<file path="config.mk">
export PLATFORM = ihp-sg13g2
export DESIGN_NAME = rf_wb_arbiter_flat
export DESIGN_NICKNAME = d
export VERILOG_FILES = /design/src/rtl/rf_pkg.sv /design/src/rtl/rf_wb_arbiter_if.sv /design/src/rtl/rf_wb_arbiter_wb_queue.sv /design/src/rtl/rf_wb_arbiter.sv /design/src/flat_wrapper.sv
export SDC_FILE = /design/constraint.sdc
export NUM_CORES = 1
export LEC_CHECK = 0
export BUFFER_PORTS_ARGS = -buffer_cell sg13g2_buf_2
export CORE_ASPECT_RATIO = 0.75
export CORE_MARGIN = 22
export CORE_UTILIZATION = 55
export CTS_BUF_LIST = sg13g2_buf_4 sg13g2_buf_8
export DETAILED_ROUTE_END_ITERATION = 12
export PLACE_DENSITY_LB_ADDON = 0.12
export SETUP_SLACK_MARGIN = 0.2
export SYNTH_ARGS = -nofsm -noshare
export SYNTH_HDL_FRONTEND = slang
export SYNTH_SLANG_ARGS = --single-unit
</file>
<file path="constraint.sdc">
create_clock -name clk -period 1.7 [get_ports clk]
set_clock_uncertainty 0.1 [all_clocks]
set_input_delay 0 -clock clk [delete_from_list [all_inputs] [get_ports clk]]
set_output_delay 0 -clock clk [all_outputs]
set_load 0.01 [all_outputs]
</file>
<file path="src/rtl/rf_pkg.sv">
// Shared definitions for the register-file write-back path.
//   REG_MEM_SIZE / ADDR_W / DATA_W : register file geometry
//   wb_entry_t                     : one pending multi-cycle result
//   is_zero_reg                    : r0 test (r0 is hardwired, never written)
package rf_pkg;

  localparam int REG_MEM_SIZE = 32;
  localparam int ADDR_W       = $clog2(REG_MEM_SIZE);
  localparam int DATA_W       = 32;

  typedef struct packed {
    logic              killed;  // superseded by a younger ALU write
    logic [ADDR_W-1:0] addr;
    logic [DATA_W-1:0] data;
  } wb_entry_t;

  function automatic logic is_zero_reg(input logic [ADDR_W-1:0] a);
    return (a == '0);
  endfunction

endpackage

</file>
<file path="src/rtl/rf_wb_arbiter_if.sv">
// Result-source bundle feeding the write-back arbiter.
//   a_* : ALU results, no backpressure
//   b_* : multi-cycle unit results, valid/ready handshake
// master = result producers, slave = arbiter.
interface rf_wb_arbiter_if #(
  parameter int ADDR_W = rf_pkg::ADDR_W,
  parameter int DATA_W = rf_pkg::DATA_W
);
  logic              a_valid;
  logic [ADDR_W-1:0] a_addr;
  logic [DATA_W-1:0] a_data;
  logic              b_valid;
  logic              b_ready;
  logic [ADDR_W-1:0] b_addr;
  logic [DATA_W-1:0] b_data;

  modport master (
    output a_valid, a_addr, a_data, b_valid, b_addr, b_data,
    input  b_ready
  );

  modport slave (
    input  a_valid, a_addr, a_data, b_valid, b_addr, b_data,
    output b_ready
  );
endinterface

</file>
<file path="src/rtl/rf_wb_arbiter_wb_queue.sv">
// wb_queue: circular FIFO of pending multi-cycle results.
//   push/push_ent      : append at tail
//   pop / head         : remove / view oldest entry
//   kill/kill_addr     : mark every entry (incl. one pushed this cycle) with
//                        a matching address as killed
//   cnt                : occupied entries, killed ones included
//   lk_addr/lk_hit/lk_data : NLK youngest-live-match search ports
module wb_queue
  import rf_pkg::*;
#(
  parameter int DEPTH = 4,
  parameter int NLK   = 2
) (
  input  logic                          clk,
  input  logic                          rst_n,
  input  logic                          push,
  input  wb_entry_t                     push_ent,
  input  logic                          pop,
  input  logic                          kill,
  input  logic [ADDR_W-1:0]             kill_addr,
  output wb_entry_t                     head,
  output logic [$clog2(DEPTH):0]        cnt,
  input  logic [NLK-1:0][ADDR_W-1:0]    lk_addr,
  output logic [NLK-1:0]                lk_hit,
  output logic [NLK-1:0][DATA_W-1:0]    lk_data
);

  localparam int PW = $clog2(DEPTH);
  localparam int CW = PW + 1;

  wb_entry_t       mem [DEPTH];
  logic [PW-1:0]   rd_ptr, wr_ptr;

  assign head = mem[rd_ptr];

  always_ff @(posedge clk or negedge rst_n) begin
    if (!rst_n) begin
      rd_ptr <= '0;
      wr_ptr <= '0;
      cnt    <= '0;
      for (int i = 0; i < DEPTH; i++) mem[i] <= '0;
    end else begin
      // Broadcast kill; touching free slots is harmless, they get overwritten.
      for (int i = 0; i < DEPTH; i++)
        if (kill && mem[i].addr == kill_addr) mem[i].killed <= 1'b1;
      if (push) begin
        mem[wr_ptr] <= '{killed: push_ent.killed | (kill && push_ent.addr == kill_addr),
                         addr:   push_ent.addr,
                         data:   push_ent.data};
        wr_ptr <= wr_ptr + PW'(1);
      end
      if (pop) rd_ptr <= rd_ptr + PW'(1);
      case ({push, pop})
        2'b10:   cnt <= cnt + CW'(1);
        2'b01:   cnt <= cnt - CW'(1);
        default: cnt <= cnt;
      endcase
    end
  end

  // Walk occupied slots oldest-first; a later match overrides, so the
  // youngest live entry wins.
  always_comb begin
    lk_hit  = '0;
    lk_data = '0;
    for (int l = 0; l < NLK; l++)
      for (int i = 0; i < DEPTH; i++)
        if (CW'(i) < cnt && !mem[rd_ptr + PW'(i)].killed &&
            mem[rd_ptr + PW'(i)].addr == lk_addr[l]) begin
          lk_hit[l]  = 1'b1;
          lk_data[l] = mem[rd_ptr + PW'(i)].data;
        end
  end

endmodule

</file>
<file path="src/rtl/rf_wb_arbiter.sv">
// rf_wb_arbiter: owns the single register-file write port.
//   clk, rst_n          : clock, async active-low reset
//   src (slave)         : ALU port A (always accepted) and multi-cycle port B
//                         (valid/ready, queued)
//   RdAddr/RdData/RegWrite : registered RF write, RF samples on negedge
//   rs_/rt_addr -> *_fwd_hit/_fwd_data : combinational bypass of pending writes
//   pending_cnt         : queued port-B entries, killed ones included
// A always wins the write slot; queued B results are older than any A result,
// so an A write kills queued B entries to the same register (WAW).
module rf_wb_arbiter #(
  parameter int DEPTH  = 4,
  parameter int ADDR_W = rf_pkg::ADDR_W,
  parameter int DATA_W = rf_pkg::DATA_W
) (
  input  logic                   clk,
  input  logic                   rst_n,
  rf_wb_arbiter_if.slave         src,
  output logic [ADDR_W-1:0]      RdAddr,
  output logic [DATA_W-1:0]      RdData,
  output logic                   RegWrite,
  input  logic [ADDR_W-1:0]      rs_addr,
  input  logic [ADDR_W-1:0]      rt_addr,
  output logic                   rs_fwd_hit,
  output logic [DATA_W-1:0]      rs_fwd_data,
  output logic                   rt_fwd_hit,
  output logic [DATA_W-1:0]      rt_fwd_data,
  output logic [$clog2(DEPTH):0] pending_cnt
);
  import rf_pkg::*;

  localparam int             NLK  = 2;
  localparam int             CW   = $clog2(DEPTH) + 1;
  localparam logic [CW-1:0]  FULL = CW'(DEPTH);

  logic                       a_act, push, pop, empty;
  wb_entry_t                  head, push_ent;
  logic [CW-1:0]              cnt;
  logic [NLK-1:0][ADDR_W-1:0] lk_addr;
  logic [NLK-1:0]             q_hit, fwd_hit;
  logic [NLK-1:0][DATA_W-1:0] q_data, fwd_data;

  assign a_act       = src.a_valid && !is_zero_reg(src.a_addr);
  assign empty       = (cnt == '0);
  assign src.b_ready = (cnt != FULL);
  // r0 handshakes complete but leave nothing behind
  assign push        = src.b_valid && src.b_ready && !is_zero_reg(src.b_addr);
  assign pop         = !a_act && !empty;
  assign push_ent    = '{killed: 1'b0, addr: src.b_addr, data: src.b_data};
  assign lk_addr     = {rt_addr, rs_addr};
  assign pending_cnt = cnt;

  wb_queue #(.DEPTH(DEPTH), .NLK(NLK)) u_queue (
    .clk       (clk),
    .rst_n     (rst_n),
    .push      (push),
    .push_ent  (push_ent),
    .pop       (pop),
    .kill      (a_act),
    .kill_addr (src.a_addr),
    .head      (head),
    .cnt       (cnt),
    .lk_addr   (lk_addr),
    .lk_hit    (q_hit),
    .lk_data   (q_data)
  );

  // A killed head still consumes the slot, issued as a bubble.
  always_ff @(posedge clk or negedge rst_n) begin
    if (!rst_n) begin
      RegWrite <= 1'b0;
      RdAddr   <= '0;
      RdData   <= '0;
    end else if (a_act) begin
      RegWrite <= 1'b1;
      RdAddr   <= src.a_addr;
      RdData   <= src.a_data;
    end else if (!empty) begin
      RegWrite <= !head.killed;
      RdAddr   <= head.addr;
      RdData   <= head.data;
    end else begin
      RegWrite <= 1'b0;
    end
  end

  // Queue holds the youngest pending values; the output stage covers the
  // half cycle before its negedge RF write lands.
  always_comb begin
    fwd_hit  = '0;
    fwd_data = '0;
    for (int l = 0; l < NLK; l++)
      if (!is_zero_reg(lk_addr[l])) begin
        if (q_hit[l]) begin
          fwd_hit[l]  = 1'b1;
          fwd_data[l] = q_data[l];
        end else if (RegWrite && RdAddr == lk_addr[l]) begin
          fwd_hit[l]  = 1'b1;
          fwd_data[l] = RdData;
        end
      end
  end

  assign rs_fwd_hit  = fwd_hit[0];
  assign rs_fwd_data = fwd_data[0];
  assign rt_fwd_hit  = fwd_hit[1];
  assign rt_fwd_data = fwd_data[1];

endmodule

</file>
<file path="src/flat_wrapper.sv">
// flat-port wrapper written by rule: the top's interface ports become plain ports
module rf_wb_arbiter_flat import rf_pkg::*;
#(
  parameter int DEPTH  = 4,
  parameter int ADDR_W = rf_pkg::ADDR_W,
  parameter int DATA_W = rf_pkg::DATA_W
)
  (clk, rst_n, RdAddr, RdData, RegWrite, rs_addr, rt_addr, rs_fwd_hit, rs_fwd_data, rt_fwd_hit, rt_fwd_data, pending_cnt, src_a_valid, src_a_addr, src_a_data, src_b_valid, src_b_addr, src_b_data, src_b_ready);
  rf_wb_arbiter_if #(.ADDR_W(ADDR_W), .DATA_W(DATA_W)) src_i ();
  input  logic clk;
  input  logic rst_n;
  output logic [ADDR_W-1:0] RdAddr;
  output logic [DATA_W-1:0] RdData;
  output logic RegWrite;
  input  logic [ADDR_W-1:0] rs_addr;
  input  logic [ADDR_W-1:0] rt_addr;
  output logic rs_fwd_hit;
  output logic [DATA_W-1:0] rs_fwd_data;
  output logic rt_fwd_hit;
  output logic [DATA_W-1:0] rt_fwd_data;
  output logic [$clog2(DEPTH):0] pending_cnt;
  input wire logic [$bits(src_i.a_valid)-1:0] src_a_valid;
  input wire logic [$bits(src_i.a_addr)-1:0] src_a_addr;
  input wire logic [$bits(src_i.a_data)-1:0] src_a_data;
  input wire logic [$bits(src_i.b_valid)-1:0] src_b_valid;
  input wire logic [$bits(src_i.b_addr)-1:0] src_b_addr;
  input wire logic [$bits(src_i.b_data)-1:0] src_b_data;
  output wire logic [$bits(src_i.b_ready)-1:0] src_b_ready;
  assign src_i.a_valid = src_a_valid;
  assign src_i.a_addr = src_a_addr;
  assign src_i.a_data = src_a_data;
  assign src_i.b_valid = src_b_valid;
  assign src_i.b_addr = src_b_addr;
  assign src_i.b_data = src_b_data;
  assign src_b_ready = src_i.b_ready;
  rf_wb_arbiter #(.DEPTH(DEPTH), .ADDR_W(ADDR_W), .DATA_W(DATA_W)) u_core (.clk(clk), .rst_n(rst_n), .src(src_i), .RdAddr(RdAddr), .RdData(RdData), .RegWrite(RegWrite), .rs_addr(rs_addr), .rt_addr(rt_addr), .rs_fwd_hit(rs_fwd_hit), .rs_fwd_data(rs_fwd_data), .rt_fwd_hit(rt_fwd_hit), .rt_fwd_data(rt_fwd_data), .pending_cnt(pending_cnt));
endmodule
</file>
-- Word-level counts from Yosys, hierarchy flattened
Index checks and enable logic that the tools add are counted.
- logic and storage cells: 151
- bits in registers: 197
- output and inout port bits: 108
- add/sub/neg operators: 6
- bitwise logic cells: 5
- order comparisons: 10
- eq/ne operators: 19
- muxes and demuxes: 55
- reduce and logical (&&, ||, !) cells: 38
- operators by type and width (cell ; count):
    $mux W32 ; 16
    $mux W38 ; 9
    $bmux W38 S2 ; 4
    $bwmux W152 ; 1
    $mux W152 ; 1
    $demux W38 S2 ; 1
    $eq A5 B5 Y1 ; 15
    $logic_and A1 B1 Y1 ; 24
    $logic_not A5 Y1 ; 4
    $mux W1 ; 20
    $ge A3 B3 Y1 const B ; 5
    $not A2 Y3 ; 5
    $mux W5 ; 2
    $logic_not A1 Y1 ; 8
    $lt A1 B3 Y1 const A ; 2
    $lt A2 B3 Y1 const A ; 2
    $pmux W3 S2 ; 1
    $add A2 B1 Y2 const B ; 2
    $add A2 B2 Y2 const B ; 2
    $add A3 B1 Y3 const B ; 1
    $logic_not A3 Y1 ; 1
    $lt A3 B1 Y1 const B ; 1
    $ne A3 B3 Y1 const B ; 1
    $sub A3 B1 Y3 const B ; 1
    other kinds (4) ; 4

-- Depth between registers and ports, before layout
Gate-level depths: netlist of the first run.
- word-level depth: 13
- gate-level depth with buffers: 13
- depth with buffers taken out: 7

-- By module
Synthesis of the first run repeated with hierarchy kept, for this count alone.
- cell total of the unflattened synthesis: 1684
- area, all modules: 28876.6 um^2
- by module, submodules not included (module ; cells an instance ; area an instance (um^2) ; times used):
    wb_queue ; 1222 ; 22689.6 ; 1
    rf_wb_arbiter ; 462 ; 6187.0 ; 1

-- Least setup slack after synthesis of the first run
No wires, ideal clock.
- path type: flip-flop to output port
- from: register u_core.u_queue.rd_ptr[0]
- to: output port rt_fwd_data[15]
- stages on the path, launching flop included: 13
- arrival: 1.539 ns
- path slack: 0.061 ns
- buffers on the path: 5
- path through: dfrbpq_1 -> buf_8 -> buf_16 -> buf_16 -> mux4_1 -> xor2_1 -> nor4_2 -> a22oi_1 -> and4_1 -> buf_8 -> buf_16 -> a22oi_1 -> a21oi_1
- longest elaborated chain between the ends: 13
- elaborated cells on any way between the ends: 45
- classes of those cells: 3 x add/sub; 4 x eq/ne; 22 x mux; 4 x bitwise; 12 x reduce/logical
- ends and longest elaborated chain (what ; RTL line ; text):
    from (decl) ; rf_wb_arbiter_wb_queue.sv:32 ; logic [PW-1:0] rd_ptr, wr_ptr;
    from (signal assigned) ; rf_wb_arbiter_wb_queue.sv:52 ; if (pop) rd_ptr <= rd_ptr + PW'(1);
    branches (longest 11 deep; another with $add A2 B1 Y2) ; -- ;
    $mux W32 (*) ; rf_wb_arbiter.sv:93 ; if (q_hit[l]) begin
    $mux W32 (*) ; rf_wb_arbiter.sv:92 ; if (!is_zero_reg(lk_addr[l])) begin
    to (decl) ; flat_wrapper.sv:20 ; output logic [DATA_W-1:0] rt_fwd_data;
Mark *: on every way between the ends. The select of a mux whose other input is x is not followed.

-- Worst setup path after layout of the first run
- from: register u_core.u_queue.rd_ptr[1]
- to: output port rt_fwd_data[30]
Same word-level chain as after synthesis.

==> results.txt, run 1 <==
initial DRC count: 1106
PnR worst setup slack: -598 ps
CTS tree: built
ant diodes: 0
failing checks: fanout limit, setup timing
Reg2Reg Setup Slack: -30 ps
Critical Path Start: u_core.u_queue.rd_ptr[1]
drt drc: 0
Worst Path Arrival: 2200 ps
R2R Path Start: u_core.u_queue.rd_ptr[1]
yosys warns: 1
drt total wl: 81000 µm
Vias/cell: 6.62
Setup crit end kind: primary output
die area: 72400 µm²
CTS buffer count: 49
syn_nets: 1628
vias post-DR: 14400
num ports: 196
1st-pass router iterations: 5
Synth Cell Area: 27800 µm²
Final HPWL DP: 63000 µm
port bufs: 195
synthesized flop and latch total: 197
Avg Cell Area, Syn: 18.0 µm²
Final Slew Violations: 0
dominant cells by area after synthesis: dfrbpq_1 35%, mux2_1 28%, mux4_1 3.3%, buf_1 2.6%, a21oi_1 2.5%
Clock transition at path regs: 40 ps
leakage power: 1200 nW
Placement Rows: 51
Die Span X: 304 µm
Sink Count: 197
register area share after synthesis: 34.7%
Hold Crit Depth: 5
Setup crit start kind: register
dpl cell area: 31800 µm²
CP Max Fanout: 7
layer with the highest usage: Metal2
Tapcells: 0
Max Cap Viol: 0
Starting Density: 55.6%
largest net degree at the start of global routing: 17
Hold Startpoint: src_a_addr[2]
post-route ant nets: 0
CP peak stage delay: 240 ps
RSZ-0062 raised after global routing: true
drt wl/cell: 37.3 µm
nets@finish: 2259
Mapped Cells: 1540
Overflow after GRT: 0
critical path data required time: 1600 ps
top post-synthesis cells by count: 429 x mux2_1, 197 x dfrbpq_1, 101 x buf_1
final core occ: 73.6%
HP Class: primary input to register
share of the synthesized area in the top cell type: 34.7%
count of different cell masters after synthesis: 36
top-count cell post-synth: mux2_1
CTS Buffer Depth: 3
min Tclk post-route: 2300 ps
status: finished with violations
pwr dens: 985 nW/µm²
chip height: 239 µm
global-route wire length before repair: 116000 µm
r2r endpoint: u_core.RdData[25]
Place WS: -284 ps
Worst slew margin: 85.2%
layout cell share with drive strength beyond 1: 25.9%
area leader, netlist: dfrbpq_1
crit path max-delay cell type: nor4_2
# setup viols final: 67
Total GRT Usage: 14.0%
GPL Wtd Cong: 0.588
final worst-path cycle share: 135%
Metal4 usage: 0.318%
critical-path cell list: buf_8 -> buf_1 -> mux4_1 -> xor2_1 -> nor4_2 -> buf_2 -> nand2_2 -> buf_8 -> buf_16 -> a221oi_1 -> nand3b_1 -> a21oi_2 -> buf_2
max-fanout violation count: 1
area delta synth->final: 32.4%
maximum clock rate: 0.435 GHz
final hold vios: 0
post-layout instance area: 36800 µm²
GR Util Metal3: 27.5%
Root Driver: buf_8
vias in the first global route: 15200
Worst Tran Pin Value: 371 ps
Hold Crit Endpoint: u_core.u_queue.mem[113]
core outline area: 50000 µm²
H-tree levels: 5
GR Util Metal2: 27.8%
worst setup path class: register to primary output
initial antenna violation count: 0
Worst-Skew Late Latency: 320 ps
Primary FF master, synth: dfrbpq_1
R2R depth: 13
peak supply drop: 17.5 mV
## routing by layer
metal,vias to the layer above,wire (µm)
Metal1,7000,-
Metal2,6942,35100
Metal3,422,43000
Metal4,27,2580
Metal5,-,285
## placed cells by master, fill, tap and decap left out, types with 8 or more instances in the layout
| cell type | count |
|---|---|
| dfrbpq_1 | 193 |
| and3_1 | 31 |
| nand2_1 | 84 |
| mux2_2 | 26 |
| buf_4 | 21 |
| nand3_1 | 25 |
| xor2_1 | 36 |
| mux4_1 | 24 |
| nand3b_1 | 32 |
| or2_1 | 19 |
| nor2b_1 | 36 |
| xnor2_1 | 46 |
| nor4_1 | 9 |
| nor2_1 | 24 |
| a21oi_1 | 42 |
| nand2_2 | 14 |
| o21ai_1 | 65 |
| a22oi_1 | 49 |
| inv_1 | 12 |
| a21oi_2 | 35 |
| buf_1 | 279 |
| buf_2 | 269 |
| and2_1 | 25 |
| buf_16 | 33 |
| dlygate4sd3_1 | 77 |
| mux2_1 | 403 |
| nand2b_1 | 33 |
| nor2b_2 | 8 |
| a221oi_1 | 47 |
| buf_8 | 136 |
## worst max path at each step
stage / slack [ps] / cells after the start / endpoint
after floorplan: 60 / 12 / rt_fwd_data[15]
after global placement: -300 / 9 / rs_fwd_data[6]
after detailed placement: -280 / 9 / rs_fwd_data[6]
after CTS: -530 / 12 / rt_fwd_data[5]
after global routing: -680 / 14 / rs_fwd_data[23]
final: -600 / 13 / rt_fwd_data[30]
## report_power, final
part,switching (mW),internal (mW)
combinational,9.25,12.1
sequential,1.81,9.49
clock,1.46,2.13
## repair_timing
action / 4_1_cts / 5_1_grt
setup endpoints to repair: 239 / 237
setup buffers: 27 / 30
resized for setup: 220 / 87
pin swaps: 45 / 36
hold endpoints to repair: 192 / 0
hold buffers: 77 / 0
## through the flow
step,instances,total power [mW],setup TNS (ps),hold WS (ps)
4_1_cts,2145,34.7,-32630,35.4
6_report,2175,36.2,-35280,60.2
3_3_place_gp,1986,28.9,-13180,65.0
5_1_grt,2175,37.6,-41710,45.7
3_5_place_dp,1986,29.3,-15860,64.9
2_1_floorplan,1540,22.9,0,-4.43
## worst max-delay path: cells and delay by family (launching register included)
family,cells,cell delay [ps]
buf+inv,6,630
simple gates,3,470
compound gates,2,260
flops,1,230
mux,1,160
xor+xnor,1,120
## cell families (layout without fill, tap and decap cells)
logic type      Yosys count  count (layout)  synth area share [%]
xor+xnor                 82              82                  4.28
compound gates          243             243                  9.26
mux                     453             453                  31.3
buf+inv                 193             828                  7.76
flops                   197             197                  34.7
simple gates            372             372                  12.6
## state kept, by name, summed over array words and instances (netlist names)
name	count
u_core.RegWrite	1
u_core.u_queue.mem	152
u_core.u_queue.rd_ptr	2
u_core.u_queue.cnt	3
u_core.u_queue.wr_ptr	2
u_core.RdAddr	5
u_core.RdData	32
## final cells by class
cell class,count,area (µm²)
Multi-Input combinational cell,1150,16300
Sequential cell,197,9660
Inverter,7,39.9
Clock inverter,6,32.7
Clock buffer,49,1160
Timing Repair Buffer,766,9580
Fill cell,2014,13200
(Power assumes the default switching activity.)
==> inputs of run 2 (changes only) <==
==> constraint.sdc (replaced) <==
create_clock -name clk -period 1.7 [get_ports clk]
set_clock_uncertainty 0.1 [all_clocks]
set_input_delay 0.085 -clock clk [delete_from_list [all_inputs] [get_ports clk]]
set_output_delay 0.085 -clock clk [all_outputs]
set_load 0.01 [all_outputs]
==> results.txt, run 2 (same netlist as run 1, synthesis figures left out) <==
drt total wl: 83300 µm (+2.8%)
CTS tree: built
Sink Count: 197 (unchanged)
area delta synth->final: 35.7%
commonest non-fill, non-tap cell in the layout: mux2_1
Logic pwr share: 59.8% (+0.9 points)
final hold vios: 0 (unchanged)
chip height: 239 µm (unchanged)
sw power: 12.8 mW (+2.3%)
post-layout instance area: 37700 µm² (+2.5%)
Vias/cell: 6.60 (-0.24%)
CTS buffer count: 49 (unchanged)
FF+latch area: 9660 µm² (unchanged)
GPL Wtd Cong: 0.595 (+1.2%)
Total GRT Usage: 14.2% (+0.20 points)
Placement Rows: 51 (unchanged)
leakage power: 1140 nW (-4.8%)
die area: 72400 µm² (unchanged)
# setup viols final: 67 (unchanged)
Final HPWL DP: 63500 µm (+0.82%)
HP Class: primary input to asynchronous set/reset pin
Tapcells: 0 (unchanged)
worst setup path class: register to primary output
max-fanout violation count: 1 (unchanged)
drt drc: 0 (unchanged)
Overflow after GRT: 0 (unchanged)
failing checks: fanout limit, setup timing
Final Slew Violations: 0 (unchanged)
R2R Path Start: u_core.u_queue.rd_ptr[1]
dpl cell area: 31900 µm² (+0.43%)
Starting Density: 55.6% (unchanged)
post-route ant nets: 0 (unchanged)
ant diodes: 0 (unchanged)
Setup crit end kind: primary output
core outline area: 50000 µm² (unchanged)
fillcell total: 2057 (+2.1%)
internal power: 24.4 mW (+2.8%)
Setup crit start kind: register
global-route wire length before repair: 118000 µm (+1.3%)
min Tclk post-route: 2400 ps (+97.9 ps)
Clock transition at path regs: 30 ps (about the same)
DR WL Metal3: 43400 µm (+0.82%)
Worst Tran Pin Value: 298 ps (-73.4 ps)
PnR worst setup slack: -696 ps (-97.9 ps)
num ports: 196 (unchanged)
Worst Path Arrival: 2210 ps (about the same)
Max Cap Viol: 0 (unchanged)
worst hold slack: 61.9 ps (+1.66 ps)
max FFs per register: 152 (unchanged)
initial antenna violation count: 0 (unchanged)
Worst slew margin: 88.1% (+2.9 points)
drt wl/cell: 37.5 µm (+0.74%)
clock share of power: 9.7% (-0.2 points)
Root Driver: buf_8
most flop-heavy register: u_core.u_queue.mem
area of the multi-input gates: 16400 µm² (+0.49%)
nets@finish: 2303 (+1.9%)
peak supply drop: 33.2 mV (+89%)
WL Metal4: 2510 µm (-2.7%)
R2R depth: 14 (+1)
largest net degree at the start of global routing: 17 (unchanged)
initial DRC count: 921 (-17%)
layout cell share with drive strength beyond 1: 27.5% (+1.6 points)
vias post-DR: 14600 (+1.8%)
Critical Path Start: u_core.u_queue.rd_ptr[0]
Reg power frac: 30.5% (-0.7 points)
Metal2 wire length: 36900 µm (+5.1%)
critical path data required time: 1510 ps (-90 ps)
RSZ-0062 raised after global routing: true
1st-pass router iterations: 4 (-1)
CTS Buffer Depth: 3 (unchanged)
maximum clock rate: 0.417 GHz (-4.1%)
Worst-Skew Late Latency: 320 ps (about the same)
Sw Share: 34.4% (-0.10 points)
port bufs: 195 (unchanged)
CP Max Fanout: 6 (-1)
most frequent cells in the layout: 401 x mux2_1, 297 x buf_1, 272 x buf_2
final worst-path cycle share: 141% (+5.8 points)
pwr dens: 987 nW/µm² (+0.15%)
H-tree levels: 5 (unchanged)
status: finished with violations
vias in the first global route: 15400 (+1.4%)
Top Registers: u_core.u_queue.mem x152, u_core.RdData x32, u_core.RdAddr x5
Die Span X: 304 µm (unchanged)
run 2: what timing repair did:
item,4_1_cts,5_1_grt
gates resized for setup,182,197
endpoints found under the hold margin,186,0
setup buffers,21,47
setup endpoints to repair,252,246
hold buffers,76,0
pin swaps,28,55
run 2: final cells by class:
| cell class | instances | share of cell area (%) |
|---|---|---|
| multi-input cells | 1150 | 43.5 |
| repair buffers | 810 | 27.6 |
| flip-flops and latches | 197 | 25.6 |
| clock buffers | 49 | 3.07 |
| inverters | 7 | 0.120 |
| clock inverters | 6 | 0.0867 |
run 2: final timing paths:
check	endpoint	slack, ps
min	u_core.u_queue.mem[53]	60
min in group clk	u_core.RegWrite	190
max reg2reg	u_core.RdData[8]	-70
max in group asynchronous	u_core.u_queue.mem[126]	930
max	rt_fwd_data[28]	-700
min reg2reg	u_core.u_queue.wr_ptr[1]	230
run 2: critical path: stages, from the launching register on:
cell and delay [ps]:
dfrbpq_2 220, buf_2 120, mux4_1 270, xor2_1 130
nor4_2 180, buf_1 100, a22oi_1 100, a21oi_2 160
buf_8 120, buf_1 70, nand3b_1 170, a21oi_2 130
buf_2 110
run 2: stage by stage:
stage               utilization, %  cells  setup TNS, ps  setup WS, ps  power (mW)
finish                        75.4   2219         -40780          -696        37.2
global placement              63.9   2020         -19370          -320        28.9
CTS                           71.4   2172         -39100          -649        34.5
floorplan                        -   1540           -701         -24.5        22.9
global route                  75.4   2219         -48870          -807        38.6
detailed placement            63.9   2020         -22530          -350        29.3
run 2: per-layer routing:
metal   part of all wire [%]  track usage, %  up-vias
Metal2                    44            28.5     7037
Metal4                   3.0           0.183       31
Metal1                     -               -     7097
Metal5                  0.55           0.328        -
Metal3                    52            27.6      482
run 2: power by group through the flow:
stage | Sequential [mW] | Clock [mW] | Combinational, mW
after global routing | 11.5 | 3.75 | 23.3
after CTS | 11.2 | 3.55 | 19.8
after global placement | 11.1 | 0 | 17.8
final | 11.3 | 3.61 | 22.3
after detailed placement | 11.2 | 0 | 18.1
after floorplan | 10.3 | 0 | 12.6
==> inputs of run 3 (changes only) <==
--- a/config.mk
+++ b/config.mk
@@ -13,6 +13,7 @@
 export DETAILED_ROUTE_END_ITERATION = 12
 export PLACE_DENSITY_LB_ADDON = 0.12
 export SETUP_SLACK_MARGIN = 0.2
+export SKIP_CTS_REPAIR_TIMING = 1
 export SYNTH_ARGS = -nofsm -noshare
 export SYNTH_HDL_FRONTEND = slang
 export SYNTH_SLANG_ARGS = --single-unit
==> results.txt, run 3 (same netlist as run 1, synthesis figures left out) <==
vias in the first global route: 14800 (-4.0%)
Tapcells: 0 (unchanged)
area delta synth->final: 29.5%
Worst slew margin: 88.8% (+0.69 points)
Starting Density: 55.6% (unchanged)
vias post-DR: 14300 (-2.5%)
initial antenna violation count: 0 (unchanged)
post-layout instance area: 36000 µm² (-4.6%)
Worst Tran Pin Value: 281 ps (-17.4 ps)
# setup viols final: 77 (+15%)
pwr dens: 967 nW/µm² (-2.0%)
max-fanout violation count: 1 (unchanged)
HP Class: primary input to asynchronous set/reset pin
drt wl/cell: 36.3 µm (-3.3%)
min Tclk post-route: 2380 ps (-14.4 ps)
drt drc: 0 (unchanged)
most flop-heavy register: u_core.u_queue.mem
leakage power: 1190 nW (+4.4%)
Worst-Skew Late Latency: 320 ps (about the same)
PnR worst setup slack: -681 ps (+14.4 ps)
Placement Rows: 51 (unchanged)
largest net degree at the start of global routing: 17 (unchanged)
Clock transition at path regs: 30 ps (about the same)
Total GRT Usage: 13.5% (-0.63 points)
dpl cell area: 31900 µm² (unchanged)
max FFs per register: 152 (unchanged)
Place WS: -350 ps (unchanged)
CTS buffer count: 49 (unchanged)
global-route wire length before repair: 112000 µm (-4.7%)
peak supply drop: 40.4 mV (+22%)
commonest non-fill, non-tap cell in the layout: mux2_1
H-tree levels: 5 (unchanged)
Root Driver: buf_8
Die Span X: 304 µm (unchanged)
worst hold slack: 65.0 ps (+3.11 ps)
chip height: 239 µm (unchanged)
RSZ-0062 raised after global routing: true
status: finished with violations
die area: 72400 µm² (unchanged)
final hold vios: 0 (unchanged)
final core occ: 72.0% (-3.4 points)
Overflow after GRT: 0 (unchanged)
critical path data required time: 1510 ps (about the same)
post-route ant nets: 0 (unchanged)
Final HPWL DP: 63500 µm (unchanged)
final worst-path cycle share: 140% (-0.85 points)
CTS tree: built
Final Slew Violations: 0 (unchanged)
CTS Buffer Depth: 3 (unchanged)
Worst Path Arrival: 2200 ps (about the same)
drt total wl: 79500 µm (-4.5%)
CP Max Fanout: 8 (+2)
layout cell share with drive strength beyond 1: 23.6% (-3.9 points)
port bufs: 195 (unchanged)
Vias/cell: 6.51 (-1.3%)
R2R depth: 11 (-3)
1st-pass router iterations: 5 (+1)
most frequent cells in the layout: 425 x mux2_1, 316 x buf_1, 271 x buf_2
Sink Count: 197 (unchanged)
worst setup path class: register to primary output
Setup crit end kind: primary output
Top Registers: u_core.u_queue.mem x152, u_core.RdData x32, u_core.RdAddr x5
GPL Wtd Cong: 0.595 (unchanged)
num ports: 196 (unchanged)
initial DRC count: 922 (+0.11%)
Setup crit start kind: register
nets@finish: 2276 (-1.2%)
maximum clock rate: 0.420 GHz (+0.60%)
failing checks: fanout limit, setup timing
Max Cap Viol: 0 (unchanged)
core outline area: 50000 µm² (unchanged)
setup tns final: -40780 ps (+2.40 ps)
ant diodes: 0 (unchanged)
run 3: cell count changes in the layout (fill, tap and decap cells not counted), moves of 3 or more:
| cell | change |
|---|---|
| nor3_2 | +3 |
| nor2_2 | -3 |
| buf_16 | -25 |
| nor3_1 | -3 |
| a21oi_2 | -10 |
| buf_4 | +12 |
| a21oi_1 | +10 |
| buf_1 | +19 |
| buf_8 | -32 |
| nor2b_1 | +11 |
| mux2_1 | +24 |
| nor2b_2 | -11 |
| nor2_1 | +3 |
| mux2_2 | -24 |
run 3: layout make-up:
type / count / area, µm²
repair buffers: 783 / 8820
fillers: 2234 / 14000
clock buffers: 49 / 1160
clock inverters: 6 / 32.7
flip-flops and latches: 197 / 9660
multi-input cells: 1150 / 16300
inverters: 7 / 43.5
run 3: worst paths after layout:
| check | from | to | slack [ps] |
|---|---|---|---|
| max in group asynchronous | rst_n | u_core.u_queue.mem[126] | 940 |
| hold / removal | rst_n | u_core.u_queue.mem[53] | 60 |
| setup reg to reg | u_core.u_queue.rd_ptr[0] | u_core.RdData[16] | -90 |
| setup / recovery | u_core.u_queue.rd_ptr[0] | rt_fwd_data[15] | -680 |
| min in group clk | src_a_addr[2] | u_core.u_queue.mem[113] | 150 |
| hold reg to reg | u_core.u_queue.wr_ptr[0] | u_core.u_queue.wr_ptr[0] | 230 |
run 3: routing by layer:
layer / vias to the layer above / track usage, % / share of wire [%] / wire [µm]
Metal5: - / 0.300 / 0.71 / 567
Metal4: 33 / 0.147 / 3.1 / 2480
Metal3: 430 / 27.2 / 53 / 42500
Metal2: 6774 / 26.2 / 43 / 34000
Metal1: 7043 / - / - / -
run 3: where the power goes:
group          internal (mW)  total (mW)  switching [mW]
clock                   2.13        3.57            1.44
sequential              9.49        11.2            1.76
combinational           11.1        20.0            8.90
total                   22.7        34.8            12.1
run 3: critical path, cell delays in order (launching register included):
cell      delay, ps
dfrbpq_2        220
buf_2           120
mux4_1          280
xor2_1          130
nor4_2          180
buf_1           100
a22oi_1          90
a21oi_2         160
buf_8           120
buf_8            90
buf_8            70
nand3b_1        110
a21oi_2         100
buf_2           110
run 3: metrics by stage:
step,instances,power (mW)
after floorplan,1540,22.9
after global placement,2020,28.9
after detailed placement,2020,29.3
after CTS,2075,32.9
after global routing,2192,36.3
final,2192,34.8
